[config.mk]
export PLATFORM = ihp-sg13g2
export DESIGN_NAME = serial_load_tx
export DESIGN_NICKNAME = d
export VERILOG_FILES = /design/src/rtl/serial_load_tx.sv
export SDC_FILE = /design/constraint.sdc
export NUM_CORES = 1
export LEC_CHECK = 0
export BUFFER_PORTS_ARGS = -buffer_cell sg13g2_buf_4
export CAP_MARGIN = 5
export CORE_AREA = 18 18 81 84
export CTS_CLUSTER_DIAMETER = 100
export DETAILED_ROUTE_END_ITERATION = 12
export DIE_AREA = 0 0 99 102
export PLACE_DENSITY = 0.44
export SETUP_SLACK_MARGIN = 0.3
export SLEW_MARGIN = 20
export SYNTH_ARGS = -nofsm -noshare
export SYNTH_HDL_FRONTEND = slang
export SYNTH_SLANG_ARGS = --single-unit
[constraint.sdc]
create_clock -name clk -period 1.7 [get_ports clk]
set_clock_uncertainty 0.05 [all_clocks]
set_input_delay 0.34 -clock clk [delete_from_list [all_inputs] [get_ports clk]]
set_output_delay 0.34 -clock clk [all_outputs]
set_load 0.02 [all_outputs]
[src/rtl/serial_load_tx.sv]
// 4-bit parallel-in, serial-out transmitter: captures bit3..bit0 on load,
// then shifts them out LSB-first on tx, pulsing finish with the last bit.
module serial_load_tx (
  input  logic       clk,
  input  logic       reset,
  input  logic       load,
  input  logic       bit0,
  input  logic       bit1,
  input  logic       bit2,
  input  logic       bit3,
  output logic       tx,
  output logic       finish,
  output logic [2:0] count,
  output logic [3:0] sender
);

  localparam logic [0:0] IDLE  = 1'b0;
  localparam logic [0:0] SHIFT = 1'b1;
  localparam logic [2:0] WORD_BITS = 3'd4;

  logic [0:0] state;
  logic [2:0] count_inc;
  logic       last_bit;

  assign count_inc = count + 3'd1;
  assign last_bit  = (count_inc == WORD_BITS);

  always_ff @(posedge clk or negedge reset) begin
    if (!reset) begin
      state  <= IDLE;
      sender <= 4'b0000;
      count  <= 3'd0;
      tx     <= 1'b1;
      finish <= 1'b0;
    end else if (load) begin
      // Load wins in every state, so a load mid-word aborts it silently.
      state  <= SHIFT;
      sender <= {bit3, bit2, bit1, bit0};
      count  <= 3'd0;
      tx     <= 1'b1;
      finish <= 1'b0;
    end else begin
      case (state)
        SHIFT: begin
          tx     <= sender[0];
          sender <= {1'b0, sender[3:1]};
          count  <= count_inc;
          finish <= last_bit;
          if (last_bit) state <= IDLE;
        end
        default: begin
          // count and sender hold, leaving 4 / 0000 visible after a word.
          tx     <= 1'b1;
          finish <= 1'b0;
        end
      endcase
    end
  end

endmodule

==> results of run 1 <==
-- sequential cells by signal, summed over array words and instances, names as in the netlist --
register	count
count	3
finish	1
sender	4
state	1
tx	1
-- cell type report --
class / count / area [µm²] / area share [%]
Sequential cell: 10 / 490 / 47.7
Inverter: 3 / 16.3 / 1.59
Timing Repair Buffer: 18 / 240 / 23.3
Clock buffer: 3 / 27.2 / 2.65
Multi-Input combinational cell: 26 / 254 / 24.7
-- worst reg2reg max path, delay by kind of cell (launching register included) --
family / cells / stage delay, ps
DFF: 1 / 210
AOI/OAI and AO/OA: 2 / 170
buffers and inverters: 2 / 260
-- routing by layer --
metal	global-route usage, %	wire [µm]	vias to the layer above
Metal1	-	-	181
Metal3	2.94	561	2
Metal2	6.44	842	143
Metal5	0	0	-
Metal4	0	3	0
-- layout by cell type (no fill, tap or decap), drive strengths merged --
cell type,synthesis,routed
a21o,1,1
nand2b,1,1
nand3b,2,2
nand3,1,1
and2,3,3
a21oi,3,3
xnor2,1,1
o21ai,3,3
buf,2,21
nor3,2,2
xor2,1,1
nor2,3,3
a22oi,1,1
nand2,4,4
dfrbpq,10,10
inv,3,3
-- path summary, 6_finish.rpt --
kind	from	endpoint	slack, ps	depth (start not counted)
max	count[0]	count[0]	760	1
min	sender[0]	tx	230	1
max reg2reg	state	sender[2]	890	4
min reg2reg	sender[0]	tx	230	1
max in group asynchronous	reset	tx	1040	2
min in group asynchronous	reset	count[2]	320	1
-- synth_stat cells --
cell type,count
o21ai_1,3
nand3_1,1
nor3_2,1
and2_1,3
xor2_1,1
nand2_1,4
buf_8,1
nand3b_1,2
inv_1,3
a22oi_1,1
buf_1,1
nor2_1,3
xnor2_1,1
a21o_1,1
nand2b_1,1
a21oi_1,3
nor3_1,1
dfrbpq_1,10
-- metrics by stage --
stage               setup WS (ps)  hold WS, ps  power (mW)
global placement              811          224       0.456
floorplan                     945          262       0.411
global route                  703          259       0.560
detailed placement            796          221       0.455
CTS                           755          239       0.538
finish                        757          230       0.533
-- kinds of logic after synthesis --
group           Yosys count
flops                    10
xor+xnor                  2
buf+inv                   5
compound gates            8
simple gates             16
-- where the power goes --
part | internal [mW] | switching (mW) | total, mW
sequential | 0.346 | 0.0146 | 0.361
clock | 0.0351 | 0.0488 | 0.0841
combinational | 0.0468 | 0.0418 | 0.0886
==> flow_metrics.env, run 1 <==
export IMPL_relSlewSlack_pct=93.0
export IMPL_path_clk_slew_ps=60
export IMPL_stdcell_count=60
export IMPL_post_cts_resized=0
export IMPL_final_antenna_net_count=0
export IMPL_grt_overflow_total=0
export IMPL_crit_chain="buf_4"
export IMPL_grt_use_total_pct=2.25
export IMPL_diodes=0
export IMPL_port_buffers=15
export IMPL_syn_to_final_growth_pct=29.8
export IMPL_start_util_pct=19.7
export IMPL_drc=0
export IMPL_crit_path_top_delay_cell="dfrbpq_1"
export IMPL_fin_area_um2=1030
export IMPL_hold_class="flop to flop"
export IMPL_vias_per_cell=5.43
export IMPL_worst_setup_path_type="flop to primary output"
export IMPL_cts_sinks=10
export IMPL_syn_avg_cell_area_um2=19.3
export IMPL_syn_area_um2=791
export IMPL_wl_um=1410
export IMPL_timing_final_crit_period_ps=943
export IMPL_grt_max_degree=9
export IMPL_dr_total_vias=326
export IMPL_cts_setup_buffers=0
export IMPL_path_max_fanout=5
export IMPL_yosysUniqueCellTypes=18
export IMPL_io_pins=16
export IMPL_synth_nets=48
export IMPL_ctsRootBufferMaster="buf_2"
export IMPL_synth_compound_area_share_pct=9.86
export IMPL_cp_data_required_time_ps=1310
export IMPL_final_fill_count=284
export IMPL_seq_area_frac_synth_pct=61.9
export IMPL_synthSimpleGateAreaFrac_pct=18.6
export IMPL_die_area_um2=10100
export IMPL_finalCritPeriodShare_pct=55.5
export IMPL_die_h_um=102
export IMPL_clk_latency_ps=160
export IMPL_worst_pin_slew_ps=177
export IMPL_core_um2=4010
export IMPL_dpl_cell_area_um2=1000
export IMPL_clockBufferDepth=2
export IMPL_cts_max_level=1
export IMPL_initialDrtViolationCount=13
export IMPL_synth_comb_area_leader="simple AND/OR/NAND/NOR gates"
export IMPL_setup_viol=0
export IMPL_synthMuxAreaShare_pct=0
export IMPL_finalSetupTns_ps=0
export IMPL_n_tap_cell=0
export IMPL_drtPass1Iterations=4
export IMPL_worst_setup_path_end_kind="primary output"
export IMPL_ys_top_cells_by_area="dfrbpq_1 62%, nand2_1 3.7%, a21oi_1 3.4%"
export IMPL_outcome="finished clean"
export IMPL_grt_pass1_vias=348
export IMPL_peakVddDrop_mv=1.20
export IMPL_syn_inst=41
export IMPL_rsz0062_at_grt="no"
export IMPL_worst_setup_path_start_kind="flop"
export IMPL_cpPeakStageDelay_ps=250
export IMPL_place_gp_congestion=0.458
export IMPL_ctsHoldBuffers=0
export IMPL_nets=69
export IMPL_grt_pass1_wl_um=2260
export IMPL_drive_gt1_share_pct=31.7
export IMPL_cap_violations=0
export IMPL_antenna_found_initial=0
export IMPL_yosys_register_bits=10
export IMPL_hpwl_um=1110
export IMPL_yosys_area_top_type="dfrbpq_1"
export IMPL_synth_xor_area_share_pct=3.67
export IMPL_cp_data_arrival_time_ps=550
export IMPL_wire_per_inst_um=23.5
export IMPL_placed_cells=57
export IMPL_crit_buf_inv=1
export IMPL_drv_fanout=0
export IMPL_p_per_area_nw_per_um2=519
export IMPL_cts_tree="built"
export IMPL_cts_made_buffers=3
export IMPL_slew_viol_final=0
export IMPL_leakage_nw=191
export IMPL_final_util_pct=25.6
export IMPL_ys_warn_count=1
export IMPL_critPathTopFamily="flip-flops"
export IMPL_rows=17
export IMPL_synth_top_area_share_pct=61.9
export IMPL_hold_viol_final=0
export IMPL_die_x_um=99
export IMPL_fmax_ghz=1.06
Note: power is estimated with default switching activity, not from simulation.
==> run 2, diff against run 1 <==
--- a/config.mk
+++ b/config.mk
@@ -11,7 +11,7 @@
 export CTS_CLUSTER_DIAMETER = 100
 export DETAILED_ROUTE_END_ITERATION = 12
 export DIE_AREA = 0 0 99 102
-export PLACE_DENSITY = 0.44
+export PLACE_DENSITY = 0.46
 export SETUP_SLACK_MARGIN = 0.3
 export SLEW_MARGIN = 20
 export SYNTH_ARGS = -nofsm -noshare
==> constraint.sdc (replaced) <==
create_clock -name clk -period 0.85 [get_ports clk]
set_clock_uncertainty 0.05 [all_clocks]
set_input_delay 0.17 -clock clk [delete_from_list [all_inputs] [get_ports clk]]
set_output_delay 0.17 -clock clk [all_outputs]
set_load 0.02 [all_outputs]
==> run 2 against run 1 <==
Compared with the run above: sequential share of layout area is 7.8 points lower; first-iteration DRC count is 7.7% lower; via count is 15% higher; sequential cell count stayed put; cell area is 23% higher; cell count is 23% higher; non-clock buffer count is 13 higher; combinational power grew to 3.1 times the previous value; largest cell class unchanged.
==> flow_metrics.env, run 2 (synthesized netlist as in run 1, its figures left out) <==
export IMPL_leakage_nw=178
export IMPL_stdcell_count=74
export IMPL_vias_per_cell=5.05
export IMPL_n_tap_cell=0
export IMPL_grt_pass1_wl_um=2610
export IMPL_fmax_ghz=1.44
export IMPL_cpPeakStageDelay_ps=230
export IMPL_grt_max_degree=9
export IMPL_grt_overflow_total=0
export IMPL_rows=17
export IMPL_grt_use_total_pct=2.49
export IMPL_timing_final_crit_period_ps=693
export IMPL_worst_setup_path_end_kind="primary output"
export IMPL_hold_path_depth=2
export IMPL_regArea_um2=504
export IMPL_cts_max_level=1
export IMPL_start_util_pct=19.7
export IMPL_drv_fanout=0
export IMPL_drtPass1Iterations=2
export IMPL_cap_violations=0
export IMPL_clk_latency_ps=160
export IMPL_cts_made_buffers=3
export IMPL_most_common_layout_cells="12 x buf_1, 10 x buf_8, 8 x dfrbpq_2, 7 x buf_2, 6 x buf_4"
export IMPL_outcome="finished clean"
export IMPL_layout_commonest_cell="buf_1"
export IMPL_ctsRootBufferMaster="buf_2"
export IMPL_peakVddDrop_mv=6.65
export IMPL_hold_viol_final=0
export IMPL_path_max_fanout=4
export IMPL_worst_setup_path_type="flop to primary output"
export IMPL_die_h_um=102
export IMPL_die_area_um2=10100
export IMPL_antenna_found_initial=0
export IMPL_final_fill_count=289
export IMPL_io_pins=16
export IMPL_p_per_area_nw_per_um2=947
export IMPL_cp_data_required_time_ps=630
export IMPL_wire_per_inst_um=21.6
export IMPL_place_gp_congestion=0.472
export IMPL_holdPathEnd="count[1]"
export IMPL_relSlewSlack_pct=95.4
export IMPL_syn_to_final_growth_pct=59.9
export IMPL_setup_viol=0
export IMPL_path_depth=1
export IMPL_cts_sinks=10
export IMPL_diodes=0
export IMPL_drive_gt1_share_pct=48.6
export IMPL_grt_pass1_vias=411
export IMPL_crit_path_top_delay_cell="dfrbpq_2"
export IMPL_port_buffers=15
export IMPL_rr_endpoint="count[2]"
export IMPL_hpwl_um=1120
export IMPL_initialDrtViolationCount=12
export IMPL_path_clk_slew_ps=60
export IMPL_ctsHoldBuffers=0
export IMPL_die_x_um=99
export IMPL_total_power_mw=1.20
export IMPL_nets=82
export IMPL_reg2reg_slack_ps=160
export IMPL_finalSetupTns_ps=0
export IMPL_placed_cells=57
export IMPL_wl_um=1600
export IMPL_crit_chain="buf_8"
export IMPL_clockBufferDepth=2
export IMPL_hold_start="load"
export IMPL_cp_data_arrival_time_ps=470
export IMPL_reg_top3="sender: 4 flops, count: 3 flops"
export IMPL_reg2regPathDepth=3
export IMPL_dr_total_vias=374
export IMPL_cts_tree="built"
export IMPL_finalCritPeriodShare_pct=81.6
export IMPL_regMostFlops="sender"
export IMPL_rsz0062_at_grt="yes"
export IMPL_largest_reg_flops=4
export IMPL_crit_buf_inv=1
export IMPL_critPathTopFamily="flip-flops"
export IMPL_slew_viol_final=0
export IMPL_holdWs_ps=114
export IMPL_worst_pin_slew_ps=114
export IMPL_drc=0
export IMPL_final_antenna_net_count=0
export IMPL_hold_class="input port to flop"
export IMPL_timing_rr_start="state"
export IMPL_multi_input_area_um2=263
export IMPL_core_um2=4010
export IMPL_worst_setup_path_start_kind="flop"
==> run 2: cell types whose count changed in the layout (fill, tap and decap cells not counted), moves of 2 or more <==
cell      change
dfrbpq_2      +8
inv_1         -2
buf_2         +4
buf_1         +9
buf_4         -9
buf_8        +10
dfrbpq_1      -8
==> run 2: worst max path at each step <==
stage	from	to	slack [ps]
after global placement	state	count[2]	160
after floorplan	state	count[2]	180
after detailed placement	state	count[2]	160
after CTS	count[0]	count[0]	140
after global routing	count[0]	count[0]	100
final	count[1]	count[1]	160
==> run 2: what timing repair did <==
item                                    CTS  global route
endpoints found under the setup margin   19            19
pin swaps                                 2             2
gates cloned                              0             0
setup buffers                             9             4
resized for setup                        17             6
==> run 2: metrics by stage <==
stage	setup WS, ps	instance area [µm²]	utilization [%]
4_1_cts	136	1210	30.2
2_1_floorplan	182	798	-
3_3_place_gp	164	1010	25.1
6_report	157	1260	31.5
3_5_place_dp	156	1010	25.1
5_1_grt	103	1260	31.5
==> run 2: cell type report <==
type                    instances  area share, %
multi-input cells              26           20.8
clock buffers                   4           2.73
repair buffers                 31           34.7
flip-flops and latches         10           39.9
inverters                       3           1.87
==> run 2: metal layers <==
layer   global-route usage, %  vias up  routed length, µm
Metal5                      0        -                  0
Metal4                      0        0                  2
Metal3                   3.27        2                626
Metal2                   7.10      162                971
Metal1                      -      210                  -
==> run 2: where the power goes <==
group	internal [mW]	total, mW	switching [mW]
clock	0.0833	0.182	0.0987
combinational	0.172	0.276	0.104
sequential	0.704	0.739	0.0356
==> run 3, diff against run 2 <==
--- a/config.mk
+++ b/config.mk
@@ -11,7 +11,7 @@
 export CTS_CLUSTER_DIAMETER = 100
 export DETAILED_ROUTE_END_ITERATION = 12
 export DIE_AREA = 0 0 99 102
-export PLACE_DENSITY = 0.46
+export PLACE_DENSITY = 0.44
 export SETUP_SLACK_MARGIN = 0.3
 export SLEW_MARGIN = 20
 export SYNTH_ARGS = -nofsm -noshare
==> constraint.sdc (replaced) <==
create_clock -name clk -period 0.8 [get_ports clk]
set_clock_uncertainty 0.05 [all_clocks]
set_input_delay 0.16 -clock clk [delete_from_list [all_inputs] [get_ports clk]]
set_output_delay 0.16 -clock clk [all_outputs]
set_load 0.02 [all_outputs]
==> run 3 against run 2 <==
Compared with the run above: critical endpoint is now count[2]; sequential power is 5.7% higher; register-to-register slack worse by 50 ps; hold slack worse by 12 ps.
==> flow_metrics.env, run 3 (synthesized netlist as in run 1, its figures left out) <==
export IMPL_outcome="finished clean"
export IMPL_reg2regPathDepth=3
export IMPL_layout_commonest_cell="buf_8"
export IMPL_timing_rr_start="count[1]"
export IMPL_worst_setup_path_start_kind="flop"
export IMPL_cts_tree="built"
export IMPL_die_x_um=99
export IMPL_ctsRootBufferMaster="buf_2"
export IMPL_fmax_ghz=1.45
export IMPL_nets=81
export IMPL_final_fill_count=268
export IMPL_place_gp_congestion=0.458
export IMPL_path_depth=3
export IMPL_antenna_found_initial=0
export IMPL_hold_viol_final=0
export IMPL_hold_class="input port to flop"
export IMPL_finalCritPeriodShare_pct=86.4
export IMPL_most_common_layout_cells="11 x buf_8, 9 x buf_2, 8 x buf_1, 8 x dfrbpq_2, 6 x buf_4"
export IMPL_core_um2=4010
export IMPL_rows=17
export IMPL_regMostFlops="sender"
export IMPL_fin_area_um2=1300
export IMPL_worst_setup_path_type="flop to flop"
export IMPL_drv_fanout=0
export IMPL_start_util_pct=19.7
export IMPL_rsz0062_at_grt="yes"
export IMPL_leakage_nw=180
export IMPL_path_max_fanout=3
export IMPL_path_clk_slew_ps=60
export IMPL_syn_to_final_growth_pct=63.8
export IMPL_cp_data_required_time_ps=800
export IMPL_drive_gt1_share_pct=56.2
export IMPL_holdWs_ps=102
export IMPL_wire_per_inst_um=23.3
export IMPL_drc=0
export IMPL_cts_made_buffers=3
export IMPL_initialDrtViolationCount=25
export IMPL_cpPeakStageDelay_ps=220
export IMPL_place_ws_ps=90.7
export IMPL_final_util_pct=32.3
export IMPL_crit_path_top_delay_cell="dfrbpq_2"
export IMPL_worst_pin_slew_ps=113
export IMPL_reg_top3="sender: 4 flops, count: 3 flops"
export IMPL_clk_latency_ps=160
export IMPL_crit_buf_inv=0
export IMPL_setup_ws_ps=108
export IMPL_drtPass1Iterations=3
export IMPL_clockBufferDepth=2
export IMPL_reg2reg_slack_ps=110
export IMPL_dr_total_vias=377
export IMPL_p_per_area_nw_per_um2=1000
export IMPL_largest_reg_flops=4
export IMPL_io_pins=16
export IMPL_diodes=0
export IMPL_cap_violations=0
export IMPL_cp_data_arrival_time_ps=690
export IMPL_setup_viol=0
export IMPL_crit_end="count[2]"
export IMPL_grt_pass1_vias=398
export IMPL_port_buffers=15
export IMPL_timing_final_crit_period_ps=692
export IMPL_grt_max_degree=9
export IMPL_critPathTopFamily="simple AND/OR/NAND/NOR gates"
export IMPL_cts_max_level=1
export IMPL_vias_per_cell=5.16
export IMPL_dpl_cell_area_um2=1010
export IMPL_peakVddDrop_mv=8.87
export IMPL_relSlewSlack_pct=95.5
export IMPL_rr_endpoint="count[2]"
export IMPL_worst_setup_path_end_kind="flop"
export IMPL_grt_use_total_pct=2.51
export IMPL_grt_pass1_wl_um=2620
export IMPL_placed_cells=57
export IMPL_final_antenna_net_count=0
export IMPL_hpwl_um=1140
export IMPL_die_area_um2=10100
export IMPL_die_h_um=102
export IMPL_slew_viol_final=0
export IMPL_cts_sinks=10
export IMPL_stdcell_count=73
export IMPL_finalSetupTns_ps=0
export IMPL_startpoint="count[1]"
export IMPL_n_tap_cell=0
export IMPL_wl_um=1700
export IMPL_total_power_mw=1.30
export IMPL_grt_overflow_total=0
export IMPL_crit_chain="nand3_1, nor3_2, nand2b_1"
-- run 3: worst register-to-register path, stage delays in order (launching register included) --
cell,delay [ps]
dfrbpq_2,220
nand3_1,120
nor3_2,100
nand2b_1,90
-- run 3: worst min-delay path by stage --
stage / from / endpoint / cells past startpoint
final: load / count[0] / 2
after global routing: load / count[0] / 2
after detailed placement: sender[0] / tx / 1
after CTS: load / count[0] / 2
after floorplan: load / finish / 1
after global placement: count[2] / finish / 1
-- run 3: cell type report --
class	instances	area [µm²]	share of cell area [%]
timing repair buffer	30	452	34.9
clock buffer	4	34.5	2.66
multi-input combinational	26	274	21.1
inverter	3	30.8	2.38
sequential	10	504	38.9
-- run 3: routing by layer --
metal	vias to the layer above	wire length [µm]	global-route usage [%]	share of wire [%]
Metal1	206	-	-	-
Metal2	167	1040	7.57	61
Metal3	4	635	2.97	37
Metal4	0	24	0	1.4
Metal5	-	0	0	0
-- run 3: where the power goes --
part	switching, mW	internal, mW	total (mW)
Clock	0.111	0.0887	0.199
Sequential	0.0341	0.747	0.781
Combinational	0.123	0.197	0.320
Total	0.268	1.03	1.30
-- run 3: repair_timing --
item,CTS,global route
gates resized for setup,26,4
pin swaps,5,6
gates cloned,0,0
setup buffers,10,2
hold buffers,0,0
endpoints found under the setup margin,19,19
